### src/rtl/sipo_deframer_if.sv
// Serial-in / parallel-out deframer bus: serial line in, word handshake out.
interface sipo_deframer_if #(
   parameter int unsigned WIDTH = 4
);
   logic             serial_in;
   logic [WIDTH-1:0] parallel_out;
   logic             out_valid;
   logic             out_ready;
   logic             parity_err;
   logic             overrun;
   logic             busy;

   // Deframer side: consumes the serial line and presents words.
   modport slave (
      input  serial_in,
      input  out_ready,
      output parallel_out,
      output out_valid,
      output parity_err,
      output overrun,
      output busy
   );

   // Line driver / word consumer side.
   modport master (
      output serial_in,
      output out_ready,
      input  parallel_out,
      input  out_valid,
      input  parity_err,
      input  overrun,
      input  busy
   );
endinterface

### src/rtl/sipo_deframer.sv
// Deframes start-bit + LSB-first payload (+ optional even parity) into words
// with a one-deep valid/ready output holding register and sticky overrun flag.
module sipo_deframer #(
   parameter int unsigned WIDTH     = 4,
   parameter int unsigned PARITY_EN = 1
) (
   input  logic           clk,
   input  logic           rst,
   sipo_deframer_if.slave bus
);
   localparam int unsigned CNT_W      = $clog2(WIDTH);
   localparam bit          HAS_PARITY = (PARITY_EN != 0);

   typedef enum logic [1:0] {
      IDLE   = 2'd0,
      DATA   = 2'd1,
      PARITY = 2'd2
   } state_t;

   state_t             state_q;
   logic [CNT_W-1:0]   cnt_q;
   logic [CNT_W-1:0]   cnt_d;
   logic [WIDTH-1:0]   shift_q;
   logic [WIDTH-1:0]   shift_d;
   logic [WIDTH-1:0]   parallel_q;
   logic               valid_q;
   logic               perr_q;
   logic               ovr_q;

   logic               last_bit_c;
   logic               frame_done_c;
   logic [WIDTH-1:0]   payload_c;
   logic               mismatch_c;

   // Shift/count next values and frame-completion decode for the current edge.
   always_comb begin
      shift_d      = {bus.serial_in, shift_q[WIDTH-1:1]};
      cnt_d        = cnt_q + CNT_W'(1);
      last_bit_c   = (cnt_q == CNT_W'(WIDTH - 1));
      frame_done_c = 1'b0;
      payload_c    = shift_q;
      mismatch_c   = 1'b0;
      if (HAS_PARITY) begin
         if (state_q == PARITY) begin
            frame_done_c = 1'b1;
            mismatch_c   = (^shift_q) ^ bus.serial_in;
         end
      end else if ((state_q == DATA) && last_bit_c) begin
         // Without parity the last payload bit completes the frame on this edge.
         frame_done_c = 1'b1;
         payload_c    = shift_d;
      end
   end

   // Frame FSM plus output holding register; reset overrides everything.
   always_ff @(posedge clk) begin
      if (rst) begin
         state_q    <= IDLE;
         cnt_q      <= '0;
         shift_q    <= '0;
         parallel_q <= '0;
         valid_q    <= 1'b0;
         perr_q     <= 1'b0;
         ovr_q      <= 1'b0;
      end else begin
         case (state_q)
            IDLE: begin
               if (bus.serial_in) begin
                  state_q <= DATA;
                  cnt_q   <= '0;
               end
            end
            DATA: begin
               shift_q <= shift_d;
               cnt_q   <= cnt_d;
               if (last_bit_c) begin
                  state_q <= HAS_PARITY ? PARITY : IDLE;
               end
            end
            PARITY: begin
               state_q <= IDLE;
            end
            default: begin
               state_q <= IDLE;
            end
         endcase

         // A completed frame lands only if the held word is empty or leaving now.
         if (frame_done_c) begin
            if (!valid_q || bus.out_ready) begin
               parallel_q <= payload_c;
               perr_q     <= mismatch_c;
               valid_q    <= 1'b1;
            end else begin
               ovr_q <= 1'b1;
            end
         end else if (valid_q && bus.out_ready) begin
            valid_q <= 1'b0;
         end
      end
   end

   assign bus.parallel_out = parallel_q;
   assign bus.out_valid    = valid_q;
   assign bus.parity_err   = perr_q;
   assign bus.overrun      = ovr_q;
   assign bus.busy         = (state_q != IDLE);

endmodule

### src/flat_wrapper.sv
// flat-port wrapper written by rule: the top's interface ports become plain ports
module sipo_deframer_flat 
#(
   parameter int unsigned WIDTH     = 4,
   parameter int unsigned PARITY_EN = 1
)
  (clk, rst, bus_serial_in, bus_out_ready, bus_parallel_out, bus_out_valid, bus_parity_err, bus_overrun, bus_busy);
  sipo_deframer_if #(.WIDTH(WIDTH)) bus_i ();
  input  logic clk;
  input  logic rst;
  input wire logic [$bits(bus_i.serial_in)-1:0] bus_serial_in;
  input wire logic [$bits(bus_i.out_ready)-1:0] bus_out_ready;
  output wire logic [$bits(bus_i.parallel_out)-1:0] bus_parallel_out;
  output wire logic [$bits(bus_i.out_valid)-1:0] bus_out_valid;
  output wire logic [$bits(bus_i.parity_err)-1:0] bus_parity_err;
  output wire logic [$bits(bus_i.overrun)-1:0] bus_overrun;
  output wire logic [$bits(bus_i.busy)-1:0] bus_busy;
  assign bus_i.serial_in = bus_serial_in;
  assign bus_i.out_ready = bus_out_ready;
  assign bus_parallel_out = bus_i.parallel_out;
  assign bus_out_valid = bus_i.out_valid;
  assign bus_parity_err = bus_i.parity_err;
  assign bus_overrun = bus_i.overrun;
  assign bus_busy = bus_i.busy;
  sipo_deframer #(.WIDTH(WIDTH), .PARITY_EN(PARITY_EN)) u_core (.clk(clk), .rst(rst), .bus(bus_i));
endmodule
### config.mk
export PLATFORM = ihp-sg13g2
export DESIGN_NAME = sipo_deframer_flat
export DESIGN_NICKNAME = d
export VERILOG_FILES = /design/src/rtl/sipo_deframer_if.sv /design/src/rtl/sipo_deframer.sv /design/src/flat_wrapper.sv
export SDC_FILE = /design/constraint.sdc
export NUM_CORES = 1
export LEC_CHECK = 0
export ABC_AREA = 1
export BUFFER_PORTS_ARGS = -buffer_cell sg13g2_buf_2
export CAP_MARGIN = 40
export CORE_AREA = 18 18 81 84
export DETAILED_ROUTE_END_ITERATION = 8
export DIE_AREA = 0 0 99 102
export GPL_ROUTABILITY_DRIVEN = 0
export GPL_TIMING_DRIVEN = 0
export PLACE_DENSITY_LB_ADDON = 0.15
export SYNTH_ARGS = -nofsm -noshare
export SYNTH_HDL_FRONTEND = slang
export SYNTH_SLANG_ARGS = --single-unit
export TNS_END_PERCENT = 5
### constraint.sdc
create_clock -name clk -period 0.9 [get_ports clk]
set_input_delay 0.045 -clock clk [delete_from_list [all_inputs] [get_ports clk]]
set_output_delay 0.045 -clock clk [all_outputs]
set_load 0.01 [all_outputs]
[Yosys cells after proc, flatten, opt, wreduce, memory -nomap -nowiden]
Index checks and enable logic that the tools add are counted.
Storage, ports and cells
  flip-flop bits (word level): 15
  bits of input ports: 4
  output and inout bits: 8
  word-level logic and storage cells: 39
Cells by class
  add/subtract/negate cells: 1
  equality and inequality tests: 6
  muxes and demuxes: 10
  bitwise logic cells: 2
  reduce and logical (&&, ||, !) cells: 13
Operators with widths (number)
  2-bit AND reduction: 5
  2-bit case mux with 2 select lines: 2
  2-bit 2-to-1 mux: 3
  2-bit nonzero test: 3
  1-bit 2-to-1 mux: 5
  2-bit equality test (second input constant): 2
  2-bit inequality test (second input constant): 2
  4-bit XOR reduction: 1
  2-bit by 1-bit adder with 2-bit output (second input constant): 1
  2-bit by 1-bit equality test with 1-bit output (second input constant): 1
  2-bit zero test: 1
  2-bit by 1-bit inequality test with 1-bit output (second input constant): 1
  1-bit logical AND: 1
  1-bit zero test: 1
  1-bit logical OR: 1
  1-bit inverter: 1
  1-bit XOR: 1

[Depth between registers and ports, before layout]
Gate-level depths: netlist of the first run.
  word-level depth: 4
  depth in mapped cells: 7
  mapped depth without buffers: 7

[Worst setup path after synthesis of the first run]
Ideal clock, no wire load.
  kind: reg2reg
  start point: reg u_core.state_q[0]
  end point: reg u_core.cnt_q[1]
  library setup time: 0.121 ns
  data arrival time: 0.600 ns
  path slack: 0.179 ns
  stages on the path, launching flop included: 7
  buffers on the path: 0
  period minus slack after synthesis: 0.721 ns
  cell sequence: dfrbpq_1 -> inv_4 -> nor2_2 -> inv_4 -> a21oi_2 -> a22oi_1 -> nor2_1
Between the ends
  word-level cells in the longest chain between the ends: 3
RTL lines
  start, declared: line sipo_deframer.sv:20  | state_t state_q;
  start signal, assigned: line sipo_deframer.sv:77  | state_q <= HAS_PARITY ? PARITY : IDLE;
  2-bit by 1-bit equality test with 1-bit output / 2-bit zero test (equally long branches): line sipo_deframer.sv:66  | case (state_q)
  2-bit nonzero test (no line) / 2-bit inequality test (equally long branches)
  2-bit AND reduction (no line)
  end signal, assigned: line sipo_deframer.sv:75  | cnt_q <= cnt_d;
  end, declared: line sipo_deframer.sv:21  | logic [CNT_W-1:0] cnt_q;
Parallel ways exist; a longest one is shown, timed or not.
A chain may end at the register's enable or synchronous reset.

[Worst setup path in the final report of the first run]
Ends and elaborated chain as after synthesis.

==> reports/qor.yml, run 1 <==
run_status:
  status: "completed"
routing:
  detail-route-antenna-nets: 0
  dr_total_vias: 524
  drt_iter0_markers: 23
  detailedRoute.firstPassIterationCount: 2
  post_drt_via_cell_ratio: 4.81
  drt-wirelength-per-cell_microns: 16.8
  drt_drc_violations_left: 0
  drt_wl_total_microns: 1830
timing:
  drv_fanout: 0
  fmax_mhz: 1210
  timing.slew.headroom_pct: 92.1
  max_slew.worst_pin.slew_ns: 0.198
  grt_setup_unrepaired: "false"
  setup-tns-final_ns: 0
  finalWorstPathRequiredPeriod_ns: 0.824
  clock_skew_ns: 0.00629
  hold_slack_ns: 0.0172
  hold_viol_final: 0
  final-setup-viol-count: 0
  timing_max_transition_violations_final: 0
  setup_ws_ns: 0.0765
  period_utilization_post_route_pct: 91.5
place:
  count_of_buffers_from_port_buffering: 11
  pre_cts_ws_ns: 0.0845
  dp.final_hpwl_microns: 1380
floorplanning:
  die_y_microns: 102
  initial_utilization_pct: 31.9
  design.die.area_sq_mm: 0.0101
  core.rowCount: 17
  coreArea_sq_mm: 0.00401
  die_width_microns: 99
  io_pins: 12
  tapcell.inserted: 0
logic_synthesis:
  synth_top_flop_cell: "sg13g2_dfrbpq_1"
  yosysUniqueCellTypes: 19
  ys_ff_latch: 15
  proportion_of_synthesized_chip_area_in_sequential_cells_pct: 57.5
  synth_area_leader: "sg13g2_dfrbpq_1"
  post-synth-top-count-cell: "sg13g2_dfrbpq_1"
  syn-cell-area_sq_mm: 0.00128
  synth_common_cells: "sg13g2_dfrbpq_1 (15), sg13g2_a21oi_1 (13), sg13g2_inv_1 (11)"
  synthTopCellsByArea: "sg13g2_dfrbpq_1 (58%), sg13g2_a21oi_1 (9.2%), sg13g2_o21ai_1 (7.1%), sg13g2_inv_1 (4.7%), sg13g2_nand2_1 (3.4%)"
  mean_instance_size_in_the_synthesized_netlist_sq_um: 16.6
  syn_inst: 77
  synth_warnings: 1
  synth_top_cell_area_share_pct: 57.5
clock_tree:
  number_of_clock_sinks: 15
  ctsHoldBuffers: 0
  cts-root-to-sink-buffers: 2
  cts_buffers: 5
  post-cts-setup-buffers: 0
  clk-insertion-delay-late_ns: 0.19
  postCtsResizedCells: 0
  cts_max_level: 2
  cts.reportedPaths.clkPinSlew_ns: 0.05
  clockRootBuffer: "sg13g2_buf_2"
  cts_tree: "built"
global_route:
  all_layer_gr_usage_pct: 2.96
  first_pass_grt_wire_length_microns: 3010
  via_count_of_the_first_global_routing_pass: 549
  grt_antenna_before_repair: 0
  grt_overflow_total: 0
  grt_max_degree: 9
worst_setup_path:
  worstPathArrival_ns: 0.90
  worstPathMaxFanout: 8
  worstSetupPathType: "reg2reg"
  worstPathRequired_ns: 0.97
  worstSetupEndpointType: "register"
  cp-start-kind: "register"
job:
  maxCapViolations: 0
cells_and_area:
  diodes: 0
  drive_gt1_share_pct: 22.0
  number_of_nets_at_the_end_of_the_flow: 114
  area_delta_synth_final_pct: 20.3
power_and_ir_drop:
  fin_total_pwr_mw: 1.30
  power_density_mw_per_mm2: 847
  irDropWorstVdd_mv: 4.06
  total_leakage_power_nw: 158
hold_path:
  holdCritPathClass: "in2reg"
-- metal layers --
metal / vias up / track usage, % / routed length, microns
Metal2: 209 / 7.71 / 1060
Metal1: 313 / - / -
Metal5: - / 0 / 0
Metal3: 2 / 4.46 / 760
Metal4: 0 / 0 / 14
-- worst max-delay path: stages, from the launching register on --
cell             delay (ns)
sg13g2_dfrbpq_1        0.24
sg13g2_inv_4           0.04
sg13g2_nor2_2          0.17
sg13g2_inv_4           0.06
sg13g2_a21oi_2         0.07
sg13g2_a22oi_1         0.06
sg13g2_nor2_1          0.06
-- power breakdown --
| group | switching (mW) | internal (mW) |
|---|---|---|
| Combinational | 0.0528 | 0.0359 |
| Sequential | 0.0145 | 0.928 |
| Clock | 0.158 | 0.113 |
-- registers in the layout, indices dropped and copies added, names as in the netlist --
| signal | count |
|---|---|
| u_core.bus.parallel_out | 4 |
| u_core.payload_c | 4 |
| u_core.cnt_q | 2 |
| u_core.state_q | 2 |
| u_core.bus.out_valid | 1 |
| u_core.bus.overrun | 1 |
| u_core.bus.parity_err | 1 |
-- cell usage in the layout, fill, tap and decap left out --
| cell | n |
|---|---|
| sg13g2_dfrbpq_1 | 15 |
| sg13g2_xnor2_1 | 2 |
| sg13g2_buf_1 | 1 |
| sg13g2_a21oi_2 | 1 |
| sg13g2_inv_1 | 12 |
| sg13g2_inv_2 | 1 |
| sg13g2_o21ai_1 | 10 |
| sg13g2_nand2_1 | 6 |
| sg13g2_nand3_1 | 2 |
| sg13g2_nand2_2 | 1 |
| sg13g2_a22oi_1 | 1 |
| sg13g2_a21oi_1 | 13 |
| sg13g2_xor2_1 | 1 |
| sg13g2_nor2_1 | 1 |
| sg13g2_buf_2 | 16 |
| sg13g2_inv_4 | 3 |
| sg13g2_nand2b_1 | 3 |
| sg13g2_nor2_2 | 2 |
| sg13g2_nor4_1 | 1 |
| sg13g2_nor2b_1 | 2 |
| sg13g2_tiehi | 15 |
-- per-stage QoR --
step	area (sq um)	instances	util [%]
finish	1540	109	38.3
global route	1540	109	38.3
CTS	1540	109	38.3
detailed placement	1490	103	37.1
global placement	1480	102	36.9
floorplan	1380	91	-
-- cell type report --
cell class / count / area [sq um]
Timing Repair Buffer: 12 / 107
Clock buffer: 5 / 45.4
Clock inverter: 1 / 5.44
Inverter: 15 / 99.8
Sequential cell: 15 / 735
Multi-Input combinational cell: 46 / 435
Fill cell: 269 / 2470
Tie cell: 15 / 109
-- kinds of logic after synthesis --
family | after synthesis | share of synthesized area (%)
compound gates | 25 | 18.3
simple gates | 18 | 12.4
flops | 15 | 57.5
buf+inv | 15 | 7.81
xor+xnor | 3 | 3.41
other cells | 1 | 0.568
-- final timing paths --
path | startpoint | end | slack, ns | cells after the start
worst min register to register | u_core.bus.parallel_out[0]$_SDFFE_PP0P_ | u_core.bus.parallel_out[0]$_SDFFE_PP0P_ | 0.29 | 2
worst min-delay path | rst | u_core.state_q[0]$_SDFFE_PP0P_ | 0.02 | 2
worst max-delay path | u_core.state_q[0]$_SDFFE_PP0P_ | u_core.cnt_q[1]$_SDFFE_PP0P_ | 0.08 | 6
worst max register to register | u_core.state_q[0]$_SDFFE_PP0P_ | u_core.cnt_q[1]$_SDFFE_PP0P_ | 0.08 | 6
Note: power is estimated with default switching activity, not from simulation.
==> inputs of run 2 (changes only) <==
--- a/config.mk
+++ b/config.mk
@@ -11,2 +11,3 @@
 export CORE_AREA = 18 18 81 84
+export CTS_CLUSTER_DIAMETER = 100
 export DETAILED_ROUTE_END_ITERATION = 8
==> constraint.sdc (replaced) <==
create_clock -name clk -period 0.9 [get_ports clk]
set_input_delay 0 -clock clk [delete_from_list [all_inputs] [get_ports clk]]
set_output_delay 0 -clock clk [all_outputs]
set_load 0.01 [all_outputs]
==> reports/qor.yml, run 2 (same netlist as run 1, synthesis figures left out) <==
floorplanning:
  initial_utilization_pct: 31.9
  core.rowCount: 17
  coreArea_sq_mm: 0.00401
  tapcell.inserted: 0
  die_width_microns: 99
  die_y_microns: 102
  io_pins: 12
  design.die.area_sq_mm: 0.0101
clock_tree:
  post-cts-setup-buffers: 0
  cts_buffers: 5
  number_of_clock_sinks: 15
  cts.reportedPaths.clkPinSlew_ns: 0.05
  clk-insertion-delay-late_ns: 0.19
  cts-root-to-sink-buffers: 2
  cts_tree: "built"
  clockRootBuffer: "sg13g2_buf_2"
  cts_max_level: 2
timing:
  finalWorstPathRequiredPeriod_ns: 0.824
  final-setup-viol-count: 0
  clock_skew_ns: 0.00707
  grt_setup_unrepaired: "false"
  timing.slew.headroom_pct: 92.1
  fmax_mhz: 1210
  setup-tns-final_ns: 0
  period_utilization_post_route_pct: 91.6
  max_slew.worst_pin.slew_ns: 0.199
  hold_viol_final: 0
  timing_max_transition_violations_final: 0
  drv_fanout: 0
  hold_slack_ns: 0.0309
cells_and_area:
  finalCoreUtilization_pct: 38.7
  nFillCells: 267
  final_common_cell: "sg13g2_buf_2"
  drive_gt1_share_pct: 21.8
  postLayoutCellArea_sq_mm: 0.00155
  diodes: 0
  area_delta_synth_final_pct: 21.6
  layout_common_cells: "sg13g2_buf_2 (16), sg13g2_dfrbpq_1 (15), sg13g2_tiehi (15), sg13g2_a21oi_1 (13), sg13g2_inv_1 (12)"
  number_of_nets_at_the_end_of_the_flow: 115
worst_setup_path:
  worstPathArrival_ns: 0.90
  rr_startpoint: "u_core.state_q[0]$_SDFFE_PP0P_"
  cp-start-kind: "register"
  ff2ff_path_depth: 6
  worstSetupPathType: "reg2reg"
  timing.critical_path.mode_cell: "sg13g2_inv_4"
  worstPathMaxFanout: 8
  path_cells: "inv_4, nor2_2, inv_4, a21oi_2, a22oi_1, nor2_1"
  worstPathRequired_ns: 0.98
  worstSetupEndpointType: "register"
  cpMaxStageDelayCell: "sg13g2_dfrbpq_1"
  ff2ff_setup_slack_ns: 0.08
  critPathMaxStageDelay_ns: 0.24
  reg2reg_to: "u_core.cnt_q[1]$_SDFFE_PP0P_"
power_and_ir_drop:
  power.sequential.fraction_pct: 72.1
  internal_power_mw: 1.08
  fin_total_pwr_mw: 1.31
  irDropWorstVdd_mv: 4.15
  sw_frac_of_total_pct: 17.4
  clockPowerShare_pct: 20.9
  power_density_mw_per_mm2: 842
  net-switching-power_mw: 0.228
  total_leakage_power_nw: 158
  power.share.combinational_pct: 7.0
hold_path:
  holdCritPathClass: "in2reg"
  hold_path_end: "u_core.state_q[0]$_SDFFE_PP0P_"
  min_delay_path_depth: 3
  worst_hold_startpoint: "bus_serial_in"
global_route:
  all_layer_gr_usage_pct: 2.97
  via_count_of_the_first_global_routing_pass: 554
  grt_max_degree: 9
  first_pass_grt_wire_length_microns: 3020
  grt_overflow_total: 0
  grt_antenna_before_repair: 0
routing:
  detailedRoute.firstPassIterationCount: 2
  detail-route-antenna-nets: 0
  post_drt_via_cell_ratio: 4.78
  drt_drc_violations_left: 0
  drt_iter0_markers: 37
  drt-wirelength-per-cell_microns: 16.8
  dr_total_vias: 526
  drt_wl_total_microns: 1840
place:
  count_of_buffers_from_port_buffering: 11
  dp.final_hpwl_microns: 1380
  placed_area_sq_mm: 0.00149
run_status:
  status: "completed"
job:
  maxCapViolations: 0
run 2: worst max-delay path by stage:
stage | from | end | slack (ns) | depth (start not counted)
3_5_place_dp | u_core.state_q[0]$_SDFFE_PP0P_ | u_core.cnt_q[1]$_SDFFE_PP0P_ | 0.08 | 6
6_report | u_core.state_q[0]$_SDFFE_PP0P_ | u_core.cnt_q[1]$_SDFFE_PP0P_ | 0.08 | 6
5_1_grt | u_core.state_q[0]$_SDFFE_PP0P_ | u_core.cnt_q[1]$_SDFFE_PP0P_ | 0.006 | 6
2_1_floorplan | u_core.state_q[0]$_SDFFE_PP0P_ | u_core.cnt_q[1]$_SDFFE_PP0P_ | 0.18 | 6
4_1_cts | u_core.state_q[0]$_SDFFE_PP0P_ | u_core.cnt_q[1]$_SDFFE_PP0P_ | 0.06 | 6
3_3_place_gp | u_core.state_q[0]$_SDFFE_PP0P_ | u_core.cnt_q[1]$_SDFFE_PP0P_ | 0.1 | 6
run 2: critical path, delay by kind of cell, from the launching register on:
kind	cells	cell delay, ns
AND/OR/NAND/NOR	2	0.23
AO/OA/AOI/OAI	2	0.13
buffers and inverters	2	0.10
flip-flops	1	0.24
run 2: area by class of cell:
class | instances | area (sq um) | area share, %
timing repair buffer | 13 | 123 | 7.94
sequential | 15 | 735 | 47.3
clock buffer | 5 | 45.4 | 2.92
inverter | 15 | 99.8 | 6.43
clock inverter | 1 | 5.44 | 0.350
multi-input combinational | 46 | 435 | 28.0
tie | 15 | 109 | 7.01
run 2: routing by layer:
metal	GRT usage [%]	routed length, microns	vias up
Metal4	0	0	0
Metal3	4.50	771	0
Metal1	-	-	315
Metal5	0	0	-
Metal2	7.71	1070	211
run 2: timing repair:
item / in CTS / in global routing
resized for setup: 0 / 0
hold buffers: 1 / 0
hold endpoints to repair: 5 / 0
run 2: power by group through the flow:
stage / combinational, mW / sequential (mW) / clock [mW]
floorplan: 0.0664 / 0.953 / 0
global placement: 0.0869 / 0.955 / 0
detailed placement: 0.0895 / 0.955 / 0
CTS: 0.0923 / 0.941 / 0.286
global route: 0.108 / 0.942 / 0.318
finish: 0.0912 / 0.942 / 0.274
run 2: through the flow:
| stage | setup WS, ns | cells |
|---|---|---|
| floorplan | 0.179 | 91 |
| global placement | 0.0954 | 102 |
| detailed placement | 0.0845 | 103 |
| CTS | 0.0648 | 110 |
| global route | 0.00601 | 110 |
| finish | 0.0758 | 110 |
==> inputs of run 3 (changes only) <==
HOLD_SLACK_MARGIN = 0.15   (was unset)
==> reports/qor.yml, run 3 (same netlist as run 1, synthesis figures left out) <==
cells_and_area:
  postLayoutCellArea_sq_mm: 0.00159
  final_common_cell: "sg13g2_buf_2"
  nFillCells: 263
  finished_layout_cells: 112
  number_of_nets_at_the_end_of_the_flow: 117
  area_delta_synth_final_pct: 24.1
  drive_gt1_share_pct: 21.4
  multi_input_comb_area_sq_um: 435
  diodes: 0
  seqCellArea_sq_um: 735
  finalCoreUtilization_pct: 39.5
  layout_common_cells: "sg13g2_buf_2 (16), sg13g2_dfrbpq_1 (15), sg13g2_tiehi (15), sg13g2_a21oi_1 (13), sg13g2_inv_1 (12)"
power_and_ir_drop:
  total_leakage_power_nw: 157
  irDropWorstVdd_mv: 4.06
  power.share.combinational_pct: 7.4
  fin_total_pwr_mw: 1.31
  power.sequential.fraction_pct: 71.9
  clockPowerShare_pct: 20.7
  sw_frac_of_total_pct: 17.3
  power_density_mw_per_mm2: 826
  net-switching-power_mw: 0.227
  internal_power_mw: 1.08
clock_tree:
  cts-root-to-sink-buffers: 2
  clk-insertion-delay-late_ns: 0.19
  clockRootBuffer: "sg13g2_buf_2"
  cts_tree: "built"
  cts_max_level: 2
  number_of_clock_sinks: 15
  cts_buffers: 5
  cts.reportedPaths.clkPinSlew_ns: 0.05
run_status:
  status: "completed"
worst_setup_path:
  worstPathMaxFanout: 8
  timing.critical_path.mode_cell: "sg13g2_inv_4"
  ff2ff_setup_slack_ns: 0.08
  cpMaxStageDelayCell: "sg13g2_dfrbpq_1"
  critical_path_buf_inv_count: 2
  critPathMaxStageDelay_ns: 0.24
  worst_path_dominant_cell_family: "flip-flops"
  rr_startpoint: "u_core.state_q[0]$_SDFFE_PP0P_"
  worstSetupEndpointType: "register"
  reg2reg_to: "u_core.cnt_q[1]$_SDFFE_PP0P_"
  worstPathRequired_ns: 0.97
  path_cells: "inv_4, nor2_2, inv_4, a21oi_2, a22oi_1, nor2_1"
  worstSetupPathType: "reg2reg"
  worstPathArrival_ns: 0.90
  cp-start-kind: "register"
  ff2ff_path_depth: 6
hold_path:
  min_delay_path_depth: 2
  worst_hold_startpoint: "u_core.bus.parallel_out[0]$_SDFFE_PP0P_"
  hold_path_end: "u_core.bus.parallel_out[0]$_SDFFE_PP0P_"
  holdCritPathClass: "reg2reg"
routing:
  drt-wirelength-per-cell_microns: 16.6
  drt_wl_total_microns: 1860
  post_drt_via_cell_ratio: 4.79
  drt_iter0_markers: 42
  dr_total_vias: 536
  detailedRoute.firstPassIterationCount: 2
  detail-route-antenna-nets: 0
  drt_drc_violations_left: 0
place:
  pre_cts_ws_ns: 0.0845
  dp.final_hpwl_microns: 1380
  post-place-cells: 103
  count_of_buffers_from_port_buffering: 11
  placed_area_sq_mm: 0.00149
floorplanning:
  die_y_microns: 102
  coreArea_sq_mm: 0.00401
  initial_utilization_pct: 31.9
  tapcell.inserted: 0
  design.die.area_sq_mm: 0.0101
  io_pins: 12
  die_width_microns: 99
  core.rowCount: 17
global_route:
  grt_util_metal4_pct: 0
  all_layer_gr_usage_pct: 3.01
  via_count_of_the_first_global_routing_pass: 566
  grt_overflow_total: 0
  first_pass_grt_wire_length_microns: 3070
  grt_antenna_before_repair: 0
  top_usage_layer: "Metal2"
  grt_max_degree: 9
  global_route.usage.metal3_pct: 4.57
  global_routing_usage_on_metal2_pct: 7.80
timing:
  grt_setup_unrepaired: "false"
  drv_fanout: 0
  timing.slew.headroom_pct: 92.1
  fmax_mhz: 1210
  setup-tns-final_ns: 0
  timing_max_transition_violations_final: 0
  clock_skew_ns: 0.00631
  hold_viol_final: 0
  finalWorstPathRequiredPeriod_ns: 0.824
  max_slew.worst_pin.slew_ns: 0.198
  final-setup-viol-count: 0
  setup_ws_ns: 0.0761
  period_utilization_post_route_pct: 91.5
  hold_slack_ns: 0.290
job:
  maxCapViolations: 0
[run 3: final cells by class]
cell class                 count  share of cell area (%)
inverter                      15                    6.29
sequential                    15                    46.3
clock inverter                 1                   0.343
tie                           15                    6.86
timing repair buffer          15                    9.84
clock buffer                   5                    2.86
multi-input combinational     46                    27.5
[run 3: worst max path at each step]
stage / startpoint / cells past startpoint / endpoint
5_1_grt: u_core.state_q[0]$_SDFFE_PP0P_ / 6 / u_core.cnt_q[1]$_SDFFE_PP0P_
3_3_place_gp: u_core.state_q[0]$_SDFFE_PP0P_ / 6 / u_core.cnt_q[1]$_SDFFE_PP0P_
4_1_cts: u_core.state_q[0]$_SDFFE_PP0P_ / 6 / u_core.cnt_q[1]$_SDFFE_PP0P_
2_1_floorplan: u_core.state_q[0]$_SDFFE_PP0P_ / 6 / u_core.cnt_q[1]$_SDFFE_PP0P_
3_5_place_dp: u_core.state_q[0]$_SDFFE_PP0P_ / 6 / u_core.cnt_q[1]$_SDFFE_PP0P_
6_report: u_core.state_q[0]$_SDFFE_PP0P_ / 6 / u_core.cnt_q[1]$_SDFFE_PP0P_
[run 3: repair_timing]
item,CTS,global route
resized for setup,0,0
setup buffers,0,0
endpoints found under the hold margin,9,0
hold buffers,3,0
[run 3: routing by layer]
layer | share of wire [%] | wire, microns | vias to the layer above
Metal1 | - | - | 319
Metal2 | 58 | 1070 | 215
Metal3 | 42 | 772 | 2
Metal4 | 0.75 | 14 | 0
Metal5 | 0 | 0 | -
[run 3: worst reg2reg max path: stages, from the launching register on]
cell,delay [ns]
sg13g2_dfrbpq_1,0.24
sg13g2_inv_4,0.04
sg13g2_nor2_2,0.17
sg13g2_inv_4,0.06
sg13g2_a21oi_2,0.07
sg13g2_a22oi_1,0.06
sg13g2_nor2_1,0.06
[run 3: power groups by stage]
stage / logic [mW] / clock network [mW] / registers, mW
6_report: 0.0965 / 0.272 / 0.942
3_5_place_dp: 0.0895 / 0 / 0.955
5_1_grt: 0.113 / 0.318 / 0.942
3_3_place_gp: 0.0869 / 0 / 0.955
2_1_floorplan: 0.0664 / 0 / 0.953
4_1_cts: 0.0974 / 0.286 / 0.941
